### src/rtl/ext_sram_ctrl.sv
// ext_sram_ctrl: bridges a 32-bit CPU request bus to an external asynchronous
// 16-bit SRAM. Each word access becomes one or two halfword SRAM cycles:
// SETUP, STROBE (WAIT+1 cycles), RECOV, and a final one-cycle DONE/ready pulse.
// Every pad-facing output comes straight from a flop.
module ext_sram_ctrl #(
  parameter int ADDR_W = 18,
  parameter int WAIT   = 1
) (
  input  logic              clk,
  input  logic              reset,
  input  logic              valid,
  input  logic [ADDR_W:0]   addr,
  input  logic [3:0]        we,
  input  logic [31:0]       wdata,
  output logic [31:0]       rdata,
  output logic              ready,
  output logic [ADDR_W-1:0] xa,
  output logic [15:0]       xdo,
  input  logic [15:0]       xdi,
  output logic              xdo_en,
  output logic              xcs_n,
  output logic              xoe_n,
  output logic              xwe_n,
  output logic              xble_n,
  output logic              xbhe_n
);

  localparam logic [2:0] S_IDLE   = 3'd0;
  localparam logic [2:0] S_SETUP  = 3'd1;
  localparam logic [2:0] S_STROBE = 3'd2;
  localparam logic [2:0] S_RECOV  = 3'd3;
  localparam logic [2:0] S_DONE   = 3'd4;

  localparam logic [2:0] WAIT_LAST = 3'(WAIT);

  logic [2:0]        state_q, state_d;
  logic              h_q, h_d;
  logic [2:0]        cnt_q, cnt_d;
  logic [ADDR_W-2:0] addr_q, addr_d;
  logic [3:0]        we_q, we_d;
  logic [31:0]       wdata_q, wdata_d;
  logic [31:0]       rdata_q, rdata_d;
  logic              ready_q, ready_d;
  logic [ADDR_W-1:0] xa_q, xa_d;
  logic [15:0]       xdo_q, xdo_d;
  logic              xdo_en_q, xdo_en_d;
  logic              xcs_n_q, xcs_n_d;
  logic              xoe_n_q, xoe_n_d;
  logic              xwe_n_q, xwe_n_d;
  logic              xble_n_q, xble_n_d;
  logic              xbhe_n_q, xbhe_n_d;

  logic              setup_go;
  logic              setup_h;
  logic              is_write;
  logic [ADDR_W-2:0] src_addr;
  logic [3:0]        src_we;
  logic [31:0]       src_wdata;

  // The byte offset bits of a word address carry no information here.
  logic unused_addr_bits;
  assign unused_addr_bits = ^addr[1:0];

  // Next-state and next-output logic; SETUP outputs are computed on entry so they appear registered in SETUP.
  always_comb begin
    state_d   = state_q;
    h_d       = h_q;
    cnt_d     = cnt_q;
    addr_d    = addr_q;
    we_d      = we_q;
    wdata_d   = wdata_q;
    rdata_d   = rdata_q;
    ready_d   = 1'b0;
    xa_d      = xa_q;
    xdo_d     = xdo_q;
    xdo_en_d  = xdo_en_q;
    xcs_n_d   = xcs_n_q;
    xoe_n_d   = xoe_n_q;
    xwe_n_d   = xwe_n_q;
    xble_n_d  = xble_n_q;
    xbhe_n_d  = xbhe_n_q;
    setup_go  = 1'b0;
    setup_h   = 1'b0;
    is_write  = (we_q != 4'b0000);
    src_addr  = addr_q;
    src_we    = we_q;
    src_wdata = wdata_q;

    case (state_q)
      S_IDLE: begin
        if (valid) begin
          addr_d    = addr[ADDR_W:2];
          we_d      = we;
          wdata_d   = wdata;
          src_addr  = addr[ADDR_W:2];
          src_we    = we;
          src_wdata = wdata;
          setup_go  = 1'b1;
          setup_h   = (we != 4'b0000) && (we[1:0] == 2'b00);
        end
      end
      S_SETUP: begin
        state_d = S_STROBE;
        cnt_d   = 3'd0;
        if (is_write) begin
          xwe_n_d = 1'b0;
        end else begin
          xoe_n_d = 1'b0;
        end
      end
      S_STROBE: begin
        if (cnt_q == WAIT_LAST) begin
          state_d = S_RECOV;
          xoe_n_d = 1'b1;
          xwe_n_d = 1'b1;
          if (!is_write) begin
            if (h_q) begin
              rdata_d[31:16] = xdi;
            end else begin
              rdata_d[15:0] = xdi;
            end
          end
        end else begin
          cnt_d = cnt_q + 3'd1;
        end
      end
      S_RECOV: begin
        if (!h_q && (!is_write || (we_q[3:2] != 2'b00))) begin
          setup_go = 1'b1;
          setup_h  = 1'b1;
        end else begin
          state_d  = S_DONE;
          ready_d  = 1'b1;
          xcs_n_d  = 1'b1;
          xdo_en_d = 1'b0;
          xble_n_d = 1'b1;
          xbhe_n_d = 1'b1;
        end
      end
      S_DONE: begin
        state_d = S_IDLE;
      end
      default: begin
        state_d = S_IDLE;
      end
    endcase

    if (setup_go) begin
      state_d = S_SETUP;
      h_d     = setup_h;
      xa_d    = {src_addr, setup_h};
      xcs_n_d = 1'b0;
      xoe_n_d = 1'b1;
      xwe_n_d = 1'b1;
      if (src_we != 4'b0000) begin
        xble_n_d = ~(setup_h ? src_we[2] : src_we[0]);
        xbhe_n_d = ~(setup_h ? src_we[3] : src_we[1]);
        xdo_d    = setup_h ? src_wdata[31:16] : src_wdata[15:0];
        xdo_en_d = 1'b1;
      end else begin
        xble_n_d = 1'b0;
        xbhe_n_d = 1'b0;
        xdo_en_d = 1'b0;
      end
    end
  end

  // State and output registers with synchronous reset to an idle, deselected bus.
  always_ff @(posedge clk) begin
    if (reset) begin
      state_q  <= S_IDLE;
      h_q      <= 1'b0;
      cnt_q    <= 3'd0;
      addr_q   <= '0;
      we_q     <= 4'b0000;
      wdata_q  <= 32'd0;
      rdata_q  <= 32'd0;
      ready_q  <= 1'b0;
      xa_q     <= '0;
      xdo_q    <= 16'd0;
      xdo_en_q <= 1'b0;
      xcs_n_q  <= 1'b1;
      xoe_n_q  <= 1'b1;
      xwe_n_q  <= 1'b1;
      xble_n_q <= 1'b1;
      xbhe_n_q <= 1'b1;
    end else begin
      state_q  <= state_d;
      h_q      <= h_d;
      cnt_q    <= cnt_d;
      addr_q   <= addr_d;
      we_q     <= we_d;
      wdata_q  <= wdata_d;
      rdata_q  <= rdata_d;
      ready_q  <= ready_d;
      xa_q     <= xa_d;
      xdo_q    <= xdo_d;
      xdo_en_q <= xdo_en_d;
      xcs_n_q  <= xcs_n_d;
      xoe_n_q  <= xoe_n_d;
      xwe_n_q  <= xwe_n_d;
      xble_n_q <= xble_n_d;
      xbhe_n_q <= xbhe_n_d;
    end
  end

  assign rdata  = rdata_q;
  assign ready  = ready_q;
  assign xa     = xa_q;
  assign xdo    = xdo_q;
  assign xdo_en = xdo_en_q;
  assign xcs_n  = xcs_n_q;
  assign xoe_n  = xoe_n_q;
  assign xwe_n  = xwe_n_q;
  assign xble_n = xble_n_q;
  assign xbhe_n = xbhe_n_q;

endmodule

### config.mk
export PLATFORM = asap7
export DESIGN_NAME = ext_sram_ctrl
export DESIGN_NICKNAME = d
export VERILOG_FILES = /design/src/rtl/ext_sram_ctrl.sv
export SDC_FILE = /design/constraint.sdc
export NUM_CORES = 1
export LEC_CHECK = 0
export BUFFER_PORTS_ARGS = -buffer_cell BUFx2_ASAP7_75t_R
export CORE_MARGIN = 1.2
export CORE_UTILIZATION = 25
export CORNER = WC
export DETAILED_ROUTE_END_ITERATION = 10
export PLACE_DENSITY = 0.55
export SKIP_CTS_REPAIR_TIMING = 1
export SLEW_MARGIN = 10
export SYNTH_ARGS = -nofsm -noshare
export SYNTH_HDL_FRONTEND = slang
export SYNTH_SLANG_ARGS = --single-unit
### constraint.sdc
# times in ps, capacitances in fF
create_clock -name clk -period 580 [get_ports clk]
set_input_delay 29 -clock clk [delete_from_list [all_inputs] [get_ports clk]]
set_output_delay 29 -clock clk [all_outputs]
set_load 1 [all_outputs]
==> impl_metrics.py, run 1 <==
metrics = {
    "cells_and_area": {
        "insertedDiodeCount": 0,
        "seqCellArea_um2": 38.49,
        "total_area_of_multi_input_combinational_cells_um2": 37.16,
        "num-nets-final": 1006,
        "stdcell_area_um2": 112.7,
        "fillers": 1578,
        "final_layout_size_suffix_gt1_share_pct": 57.57,
        "layout-area-overhead-vs-synth_pct": 28.90,
    },
    "power_and_ir_drop": {
        "ir_worst_vdd_v": 0.001640,
        "total_leakage_power_nw": 1517,
        "p_total_mw": 0.6006,
        "power.density_cell_area_nw_per_um2": 5330,
    },
    "logic_synthesis": {
        "yosys.area.top_type": "DFFHQNx1",
        "synth_nets": 760,
        "avgSynthCellArea_um2": 0.1274,
        "synth.cell_area_um2": 87.42,
        "synth_top_cells_by_area": "DFFHQNx1 (44%), OA211x2 (9.2%), AO21x1 (6.5%), OA21x2 (6.2%), BUFx2 (5.9%)",
        "yosys_warnings": 1,
        "postSynthCellCount": 686,
        "number_of_unique_standard_cell_types_used_by_synthesis": 31,
        "ys_ff_latch": 132,
        "synthFlopType": "DFFHQNx1",
        "synthDominantCellAreaShare_pct": 44.03,
        "synth-seq-area-share_pct": 44.03,
        "ys_async_sr_fraction_pct": 0,
    },
    "placed_design": {
        "detailedPlace.worstSlack_ps": 72.04,
        "numPortBuffers": 144,
        "placed_cell_area_um2": 95.22,
        "finalWeightedCongestion": 0.5384,
        "dpl.hpwl_mm": 1.349,
    },
    "detailed_routing": {
        "drcViolationCount": 0,
        "route.detailed.vias_per_inst": 6.204,
        "route.m3.wl_um": 897,
        "postRouteAntennaNets": 0,
        "route.m4.wl_um": 185,
        "num_vias": 6707,
        "drt_pre_antenna_iters": 4,
        "detail_route.wirelength_mm": 2.080,
        "routedLengthm2_um": 912,
        "routed_wire_length_per_instance_um": 1.924,
        "maxUsedRoutingLayer": "M5",
        "first_iter_violations": 146,
    },
    "grt": {
        "grt_pass1_wl_mm": 3.022,
        "grt_overflow_total": 0,
        "grt_max_degree": 39,
        "first_global_vias": 5506,
        "grt_util_all_layers_pct": 5.383,
    },
    "timing": {
        "worst_hold_slack_ps": 8.579,
        "fmaxAchievable_mhz": 1975,
        "final_setup_margin_ps": 73.73,
        "slew_at_the_pin_with_the_worst_max_slew_slack_ps": 169.6,
        "final_worst_clock_skew_ps": 8.265,
        "fin_crit_sh_pct": 87.29,
        "number_of_max_slew_violations_in_the_final_report": 0,
        "timing.setup.tns_ps": 0,
        "hold_violations": 0,
        "min_period_ps": 506.3,
        "setup_viol": 0,
        "relSlewSlack_pct": 47.01,
        "rsz0062_at_grt": "false",
    },
    "cts": {
        "cts_max_level": 4,
        "clock_tree.buffer_depth": 2,
        "cts-root-buf": "BUFx4",
        "clk_pin_slew_ps": 23,
        "tritoncts": "built",
        "cts_buffers": 17,
        "clock-sinks": 132,
        "clock_latency_ps": 125,
    },
    "floorplan": {
        "std_cell_rows": 68,
        "floorplan.initialDensity_pct": 25.56,
        "coreArea_um2": 342.0,
        "die_width_um": 21.10,
        "die_area_um2": 445.2,
        "height_of_the_die_um": 21.10,
        "io-pin-count": 147,
    },
    "critical_path": {
        "worstPathCellList": "AND2x2 -> OA211x2 -> BUFx3 -> NOR2x2 -> OA21x2 -> AO21x2",
        "cpPeakStageDelay_ps": 108,
        "crit_path_start_kind": "flip-flop",
        "cp.required_ps": 681,
        "cell_with_the_biggest_individual_delay_on_the_critical_path": "DFFHQNx1",
        "kind_of_capture_point_of_the_worst_setup_path": "flip-flop",
        "timing.critical_path.arrival_ps": 608,
        "timing_worst_setup_path_type": "reg -> reg",
        "timing.critical_path.fanout_max": 36,
    },
    "hold_path": {
        "type_of_the_tightest_min_delay_check": "in -> reg",
    },
    "run_status": {
        "status": "finished clean",
    },
    "job": {
        "total_of_max_cap_violations": 0,
    },
}
-- Yosys cell counts (all sizes together) (5+ instances only) --
cell type  number
NAND2          25
OR4            16
AOI21           5
AO21           74
DFFHQN        132
NOR2           42
OA21           53
AND2           43
INV            82
BUF            99
AND3            9
OA211          69
OR3            17
-- kinds of logic after synthesis --
logic type                count (synthesis)  share of synthesized area [%]
AOI/OAI and AO/OA                       211                          25.07
xor gates and xnor gates                  1                         0.1835
buffers and inverters                   181                          13.46
DFF                                     132                          44.03
and+or+nand+nor                         161                          17.26
-- power breakdown --
group | switching, mW | leakage (nW) | internal (mW)
clock | 0.0899 | 105 | 0.132
sequential | 0.00635 | 355 | 0.241
combinational | 0.0595 | 1060 | 0.0706
total | 0.156 | 1520 | 0.443
-- layer usage --
metal  global-route usage (%)  up-vias
M4                      2.712       80
M7                          0        -
M2                      12.52     3565
M6                          0        0
M1                          -     2736
M5                      2.276        0
M3                      9.127      326
-- through the flow --
stage	util, %	std cells
floorplan	-	686
global placement	27.84	882
detailed placement	27.84	882
CTS	29.39	914
global route	32.95	1081
finish	32.95	1081
-- registers in the layout, summed over array words and instances (netlist names) --
signal   count
xwe_n        1
xoe_n        1
cnt_q        3
addr_q      17
state_q      3
xdo_en       1
xa          18
xbhe_n       1
wdata_q     32
xdo         16
xcs_n        1
rdata       32
we_q         4
xble_n       1
ready        1
-- cell usage in the layout, fill, tap and decap left out, types with 2 or more instances in the layout --
master | Yosys | routed
OAI21x1 | 4 | 4
AND3x1 | 9 | 9
AND2x2 | 42 | 42
BUFx3 | 16 | 2
AO21x1 | 65 | 65
DFFHQNx1 | 132 | 132
BUFx6f | 7 | 5
NOR2x2 | 2 | 2
BUFx10 | 0 | 18
NAND2x1 | 23 | 23
OR2x2 | 3 | 3
AO221x1 | 2 | 2
AOI21x1 | 5 | 5
OR4x1 | 16 | 16
OA21x2 | 53 | 53
INVx1 | 82 | 81
AO32x1 | 2 | 2
INVx3 | 0 | 6
OA211x2 | 69 | 69
INVx5 | 0 | 4
AO21x2 | 9 | 9
BUFx2 | 71 | 320
NOR2x1 | 40 | 40
BUFx4f | 5 | 2
AND4x1 | 3 | 3
NAND2x2 | 2 | 2
OR3x1 | 17 | 17
-- area by class of cell --
| cell class | count | share of cell area [%] |
|---|---|---|
| Inverter | 82 | 3.209 |
| Sequential cell | 132 | 34.16 |
| Clock buffer | 23 | 4.011 |
| Timing Repair Buffer | 326 | 21.44 |
| Tap cell | 136 | 3.519 |
| Clock inverter | 9 | 0.6857 |
| Multi-Input combinational cell | 373 | 32.98 |
-- final timing paths --
kind         slack, ps                    start  depth (start not counted)                    end
max reg2reg         74  state_q[2]$_SDFFE_PP0P_                          6   xdo[13]$_SDFFE_PP0P_
min                  9                 addr[17]                          4  addr_q[15]$_SDFF_PP0_
min reg2reg         80       xoe_n$_SDFFE_PP1P_                          1     xoe_n$_SDFFE_PP1P_
max                 74  state_q[2]$_SDFFE_PP0P_                          6   xdo[13]$_SDFFE_PP0P_
-- worst max-delay path: cells and delay by family (launching register included) --
family | cells | cell delay [ps]
buffers and inverters | 1 | 78
AND/OR/NAND/NOR | 2 | 135
flip-flops | 1 | 108
AO/OA/AOI/OAI | 3 | 152
No activity file was read; power rests on OpenSTA's default activity.
==> inputs of run 2 (changes only) <==
CORE_UTILIZATION = 55   (was 25)
PLACE_DENSITY = 0.91   (was 0.55)
==> run 2 against run 1 <==
Clock power rose by 6%. Largest power group unchanged. Via count rose by 0.91%. Non-clock buffer count fell by 24. Critical endpoint is now xdo[7]$_SDFFE_PP0P_. Sequential cell count did not move. Fmax fell by 1.4%.
==> impl_metrics.py, run 2 (same netlist as run 1, synthesis figures left out) <==
metrics = {
    "run_status": {
        "status": "finished clean",
    },
    "grt": {
        "global_routing_usage_on_m4_pct": 3.068,
        "grt_util_m3_pct": 17.00,
        "most_heavily_used_metal_layer_in_global_routing": "M2",
        "grt_max_degree": 58,
        "grt_util_all_layers_pct": 9.139,
        "first_global_vias": 5680,
        "grt_use_m2_pct": 20.79,
        "grt_overflow_total": 0,
        "grt_pass1_wl_mm": 2.681,
    },
    "floorplan": {
        "io-pin-count": 147,
        "std_cell_rows": 46,
        "die_width_um": 15.01,
        "coreArea_um2": 155.6,
        "floorplan.initialDensity_pct": 56.18,
        "height_of_the_die_um": 15.01,
        "die_area_um2": 225.2,
    },
    "cts": {
        "clock_tree.buffer_depth": 2,
        "cts_buffers": 17,
        "cts-root-buf": "BUFx4",
        "clock-sinks": 132,
        "cts_max_level": 4,
        "tritoncts": "built",
        "clk_pin_slew_ps": 22,
        "clock_latency_ps": 122,
    },
    "power_and_ir_drop": {
        "power.share.combinational_pct": 20.8,
        "clock_power_share_pct": 38.5,
        "power_switching_share_pct": 24.22,
        "power.sequential.fraction_pct": 40.7,
        "power_report.internal_total_mw": 0.4605,
        "total_leakage_power_nw": 1485,
        "power.density_cell_area_nw_per_um2": 5549,
        "p_total_mw": 0.6097,
        "ir_worst_vdd_v": 0.001825,
        "power_switching_mw": 0.1477,
    },
    "critical_path": {
        "cell_with_the_biggest_individual_delay_on_the_critical_path": "DFFHQNx1",
        "timing.critical_path.fanout_max": 27,
        "number_of_buffer_and_inverter_stages_on_the_critical_path": 1,
        "timing_worst_setup_path_type": "reg -> reg",
        "timing.critical_path.arrival_ps": 614,
        "crit_path_start_kind": "flip-flop",
        "cp.required_ps": 680,
        "worstPathCellList": "AND2x2 -> OA211x2 -> BUFx3 -> NOR2x2 -> OA21x2 -> AO21x2",
        "cpPeakStageDelay_ps": 109,
        "startpoint_of_the_most_critical_setup_path": "state_q[2]$_SDFFE_PP0P_",
        "critical-path-top-delay-family": "compound AO/OA/AOI/OAI gates",
        "reg2reg_from": "state_q[2]$_SDFFE_PP0P_",
        "kind_of_capture_point_of_the_worst_setup_path": "flip-flop",
    },
    "timing": {
        "min_period_ps": 513.5,
        "number_of_max_slew_violations_in_the_final_report": 0,
        "final_setup_margin_ps": 66.52,
        "fin_crit_sh_pct": 88.53,
        "setup_viol": 0,
        "relSlewSlack_pct": 48.13,
        "final_worst_clock_skew_ps": 7.537,
        "rsz0062_at_grt": "false",
        "fmaxAchievable_mhz": 1948,
        "slew_at_the_pin_with_the_worst_max_slew_slack_ps": 166.0,
        "worst_hold_slack_ps": 11.20,
        "timing.setup.tns_ps": 0,
        "hold_violations": 0,
    },
    "placed_design": {
        "numPortBuffers": 144,
        "detailedPlace.worstSlack_ps": 68.99,
        "placed_cell_area_um2": 93.73,
        "dpl.hpwl_mm": 1.189,
        "finalWeightedCongestion": 0.5870,
    },
    "detailed_routing": {
        "postRouteAntennaNets": 0,
        "drcViolationCount": 0,
        "detail_route.wirelength_mm": 1.906,
        "num_vias": 6768,
        "first_iter_violations": 175,
        "route.detailed.vias_per_inst": 6.681,
        "routed_wire_length_per_instance_um": 1.882,
        "drt_pre_antenna_iters": 4,
    },
    "cells_and_area": {
        "num-nets-final": 982,
        "final_layout_size_suffix_gt1_share_pct": 56.46,
        "layout-area-overhead-vs-synth_pct": 25.68,
        "stdcell_area_um2": 109.9,
        "most_frequent_standard_cell_in_the_layout_excluding_fill_and_tap_cells": "BUFx2",
        "mostFrequentLayoutCells": "BUFx2 (300), DFFHQNx1 (132), INVx1 (81)",
        "insertedDiodeCount": 0,
    },
    "hold_path": {
        "worst_hold_startpoint": "addr[5]",
        "type_of_the_tightest_min_delay_check": "in -> reg",
    },
    "job": {
        "total_of_max_cap_violations": 0,
    },
}
[run 2: worst paths after layout]
check	to	slack [ps]	cells after the start
worst max-delay path	xdo[7]$_SDFFE_PP0P_	67	6
worst min register to register	xoe_n$_SDFFE_PP1P_	79	1
worst max register to register	xdo[7]$_SDFFE_PP0P_	67	6
worst min-delay path	addr_q[3]$_SDFF_PP0_	11	4
[run 2: per-stage QoR]
stage               util (%)  instances
floorplan                  -        686
global placement       60.24        838
detailed placement     60.24        838
CTS                    63.91        870
global route           70.61       1013
finish                 70.61       1013
[run 2: layer usage]
metal / wire, um / vias to the layer above
M1: - / 2688
M2: 709 / 3582
M3: 933 / 408
M4: 174 / 90
M5: 88 / 0
M6: 0 / 0
M7: 0 / -
[run 2: area by class of cell]
type                       instances  area, um^2
timing repair buffer             302       22.21
sequential                       132       38.49
multi-input combinational        373       37.16
clock buffer                      28       5.424
fill                             689       45.72
clock inverter                     4      0.2916
tap                               92       2.683
inverter                          82       3.616
[run 2: power by group through the flow]
stage	clock network [mW]	logic, mW	registers, mW
floorplan	0	0.0958	0.254
global placement	0	0.111	0.254
detailed placement	0	0.112	0.255
CTS	0.236	0.113	0.248
global route	0.243	0.133	0.249
finish	0.235	0.127	0.248
[run 2: worst reg2reg max path, stage delays in order, from the launching register on]
cell,delay [ps]
DFFHQNx1,109
AND2x2,51
OA211x2,83
BUFx3,79
NOR2x2,79
OA21x2,61
AO21x2,31
==> inputs of run 3 (changes only) <==
CTS_BUF_LIST = BUFx16f_ASAP7_75t_R   (was not set)
==> run 3 against run 2 <==
Critical endpoint is now xdo[13]$_SDFFE_PP0P_. Worst hold slack worse by 9.3 ps. Non-clock buffer count down 111. Utilization down 4.5 points. Register-to-register slack worse by 3 ps.
==> impl_metrics.py, run 3 (same netlist as run 1, synthesis figures left out) <==
metrics = {
    "cts": {
        "clk_pin_slew_ps": 15,
        "clock_latency_ps": 81,
        "tritoncts": "built",
        "clock-sinks": 132,
        "cts-root-buf": "BUFx16f",
        "cts_buffers": 17,
        "clock_tree.buffer_depth": 2,
        "cts_max_level": 4,
    },
    "placed_design": {
        "dpl.hpwl_mm": 1.189,
        "placed_cell_area_um2": 93.73,
        "numPortBuffers": 144,
        "finalWeightedCongestion": 0.5870,
    },
    "critical_path": {
        "timing_worst_setup_path_type": "reg -> reg",
        "worstPathCellList": "AND2x2 -> OA211x2 -> BUFx3 -> NOR2x2 -> OA21x2 -> AO21x2",
        "cpPeakStageDelay_ps": 106,
        "cp.required_ps": 636,
        "kind_of_capture_point_of_the_worst_setup_path": "flip-flop",
        "timing.critical_path.arrival_ps": 573,
        "cell_with_the_biggest_individual_delay_on_the_critical_path": "DFFHQNx1",
        "timing.critical_path.fanout_max": 27,
        "crit_path_start_kind": "flip-flop",
    },
    "detailed_routing": {
        "num_vias": 6230,
        "drt_pre_antenna_iters": 3,
        "route.detailed.vias_per_inst": 6.907,
        "first_iter_violations": 111,
        "routed_wire_length_per_instance_um": 1.943,
        "detail_route.wirelength_mm": 1.753,
        "drcViolationCount": 0,
        "postRouteAntennaNets": 0,
    },
    "run_status": {
        "status": "finished clean",
    },
    "grt": {
        "grt_pass1_wl_mm": 2.684,
        "grt_max_degree": 58,
        "grt_overflow_total": 0,
        "first_global_vias": 5668,
        "grt_util_all_layers_pct": 9.138,
    },
    "hold_path": {
        "type_of_the_tightest_min_delay_check": "in -> reg",
    },
    "timing": {
        "final_worst_clock_skew_ps": 7.500,
        "slew_at_the_pin_with_the_worst_max_slew_slack_ps": 167.9,
        "fmaxAchievable_mhz": 1936,
        "setup_viol": 0,
        "relSlewSlack_pct": 47.52,
        "number_of_max_slew_violations_in_the_final_report": 0,
        "fin_crit_sh_pct": 89.07,
        "min_period_ps": 516.6,
        "timing.setup.tns_ps": 0,
        "rsz0062_at_grt": "false",
        "hold_violations": 0,
    },
    "floorplan": {
        "std_cell_rows": 46,
        "die_area_um2": 225.2,
        "die_width_um": 15.01,
        "height_of_the_die_um": 15.01,
        "floorplan.initialDensity_pct": 56.18,
        "coreArea_um2": 155.6,
        "io-pin-count": 147,
    },
    "job": {
        "total_of_max_cap_violations": 0,
    },
    "cells_and_area": {
        "postLayoutCoreUtil_pct": 66.15,
        "most_frequent_standard_cell_in_the_layout_excluding_fill_and_tap_cells": "BUFx2",
        "fillers": 753,
        "final_layout_size_suffix_gt1_share_pct": 50.12,
        "insertedDiodeCount": 0,
        "mostFrequentLayoutCells": "BUFx2 (186), DFFHQNx1 (132), INVx1 (84)",
        "layout-area-overhead-vs-synth_pct": 17.74,
        "num-nets-final": 871,
        "stdcell_area_um2": 102.9,
    },
    "power_and_ir_drop": {
        "power.density_cell_area_nw_per_um2": 6205,
        "ir_worst_vdd_v": 0.002578,
        "total_leakage_power_nw": 1408,
    },
}
==> run 3: worst max-delay path: cells and delay by family, from the launching register on <==
family,cells,cell delay (ps)
buffers and inverters,1,69
AND/OR/NAND/NOR,2,127
AO/OA/AOI/OAI,3,170
flip-flops,1,106
==> run 3: final timing paths <==
check / from / endpoint / slack [ps] / depth (start not counted)
worst min register to register: xoe_n$_SDFFE_PP1P_ / xoe_n$_SDFFE_PP1P_ / 79 / 1
worst max-delay path: state_q[2]$_SDFFE_PP0P_ / xdo[13]$_SDFFE_PP0P_ / 63 / 6
worst min-delay path: reset / state_q[0]$_SDFFE_PP0P_ / 2 / 2
worst max register to register: state_q[2]$_SDFFE_PP0P_ / xdo[13]$_SDFFE_PP0P_ / 63 / 6
==> run 3: power by group <==
part           leakage, nW  internal [mW]  switching, mW
logic                  909         0.0601         0.0552
registers              355          0.243        0.00671
clock network          144          0.179         0.0937
total                 1410          0.482          0.156
==> run 3: metrics by stage <==
step	instances	hold WS, ps	worst slack (ps)	power [mW]
after global routing	902	0.02771	48.65	0.6549
after CTS	870	-7.508	68.95	0.6380
final	902	1.895	63.38	0.6387
after global placement	838	77.71	76.62	0.3658
after floorplan	686	45.40	157.0	0.3498
after detailed placement	838	79.82	68.99	0.3670
==> run 3: metal layers <==
metal | track usage (%) | vias up | wire (um) | share of wire, %
M2 | 20.88 | 3278 | 677 | 39
M1 | - | 2466 | - | -
M5 | 3.849 | 0 | 88 | 5.0
M6 | 0 | 0 | 0 | 0
M3 | 17.11 | 394 | 826 | 47
M7 | 0 | - | 0 | 0
M4 | 3.016 | 92 | 161 | 9.2
==> run 3: cell type report <==
cell class / instances / area [um^2] / share of cell area (%)
Clock buffer: 19 / 6.094 / 5.921
Clock inverter: 13 / 0.7727 / 0.7507
Inverter: 82 / 3.616 / 3.513
Multi-Input combinational cell: 373 / 37.16 / 36.10
Sequential cell: 132 / 38.49 / 37.39
Tap cell: 92 / 2.683 / 2.606
Timing Repair Buffer: 191 / 14.11 / 13.71
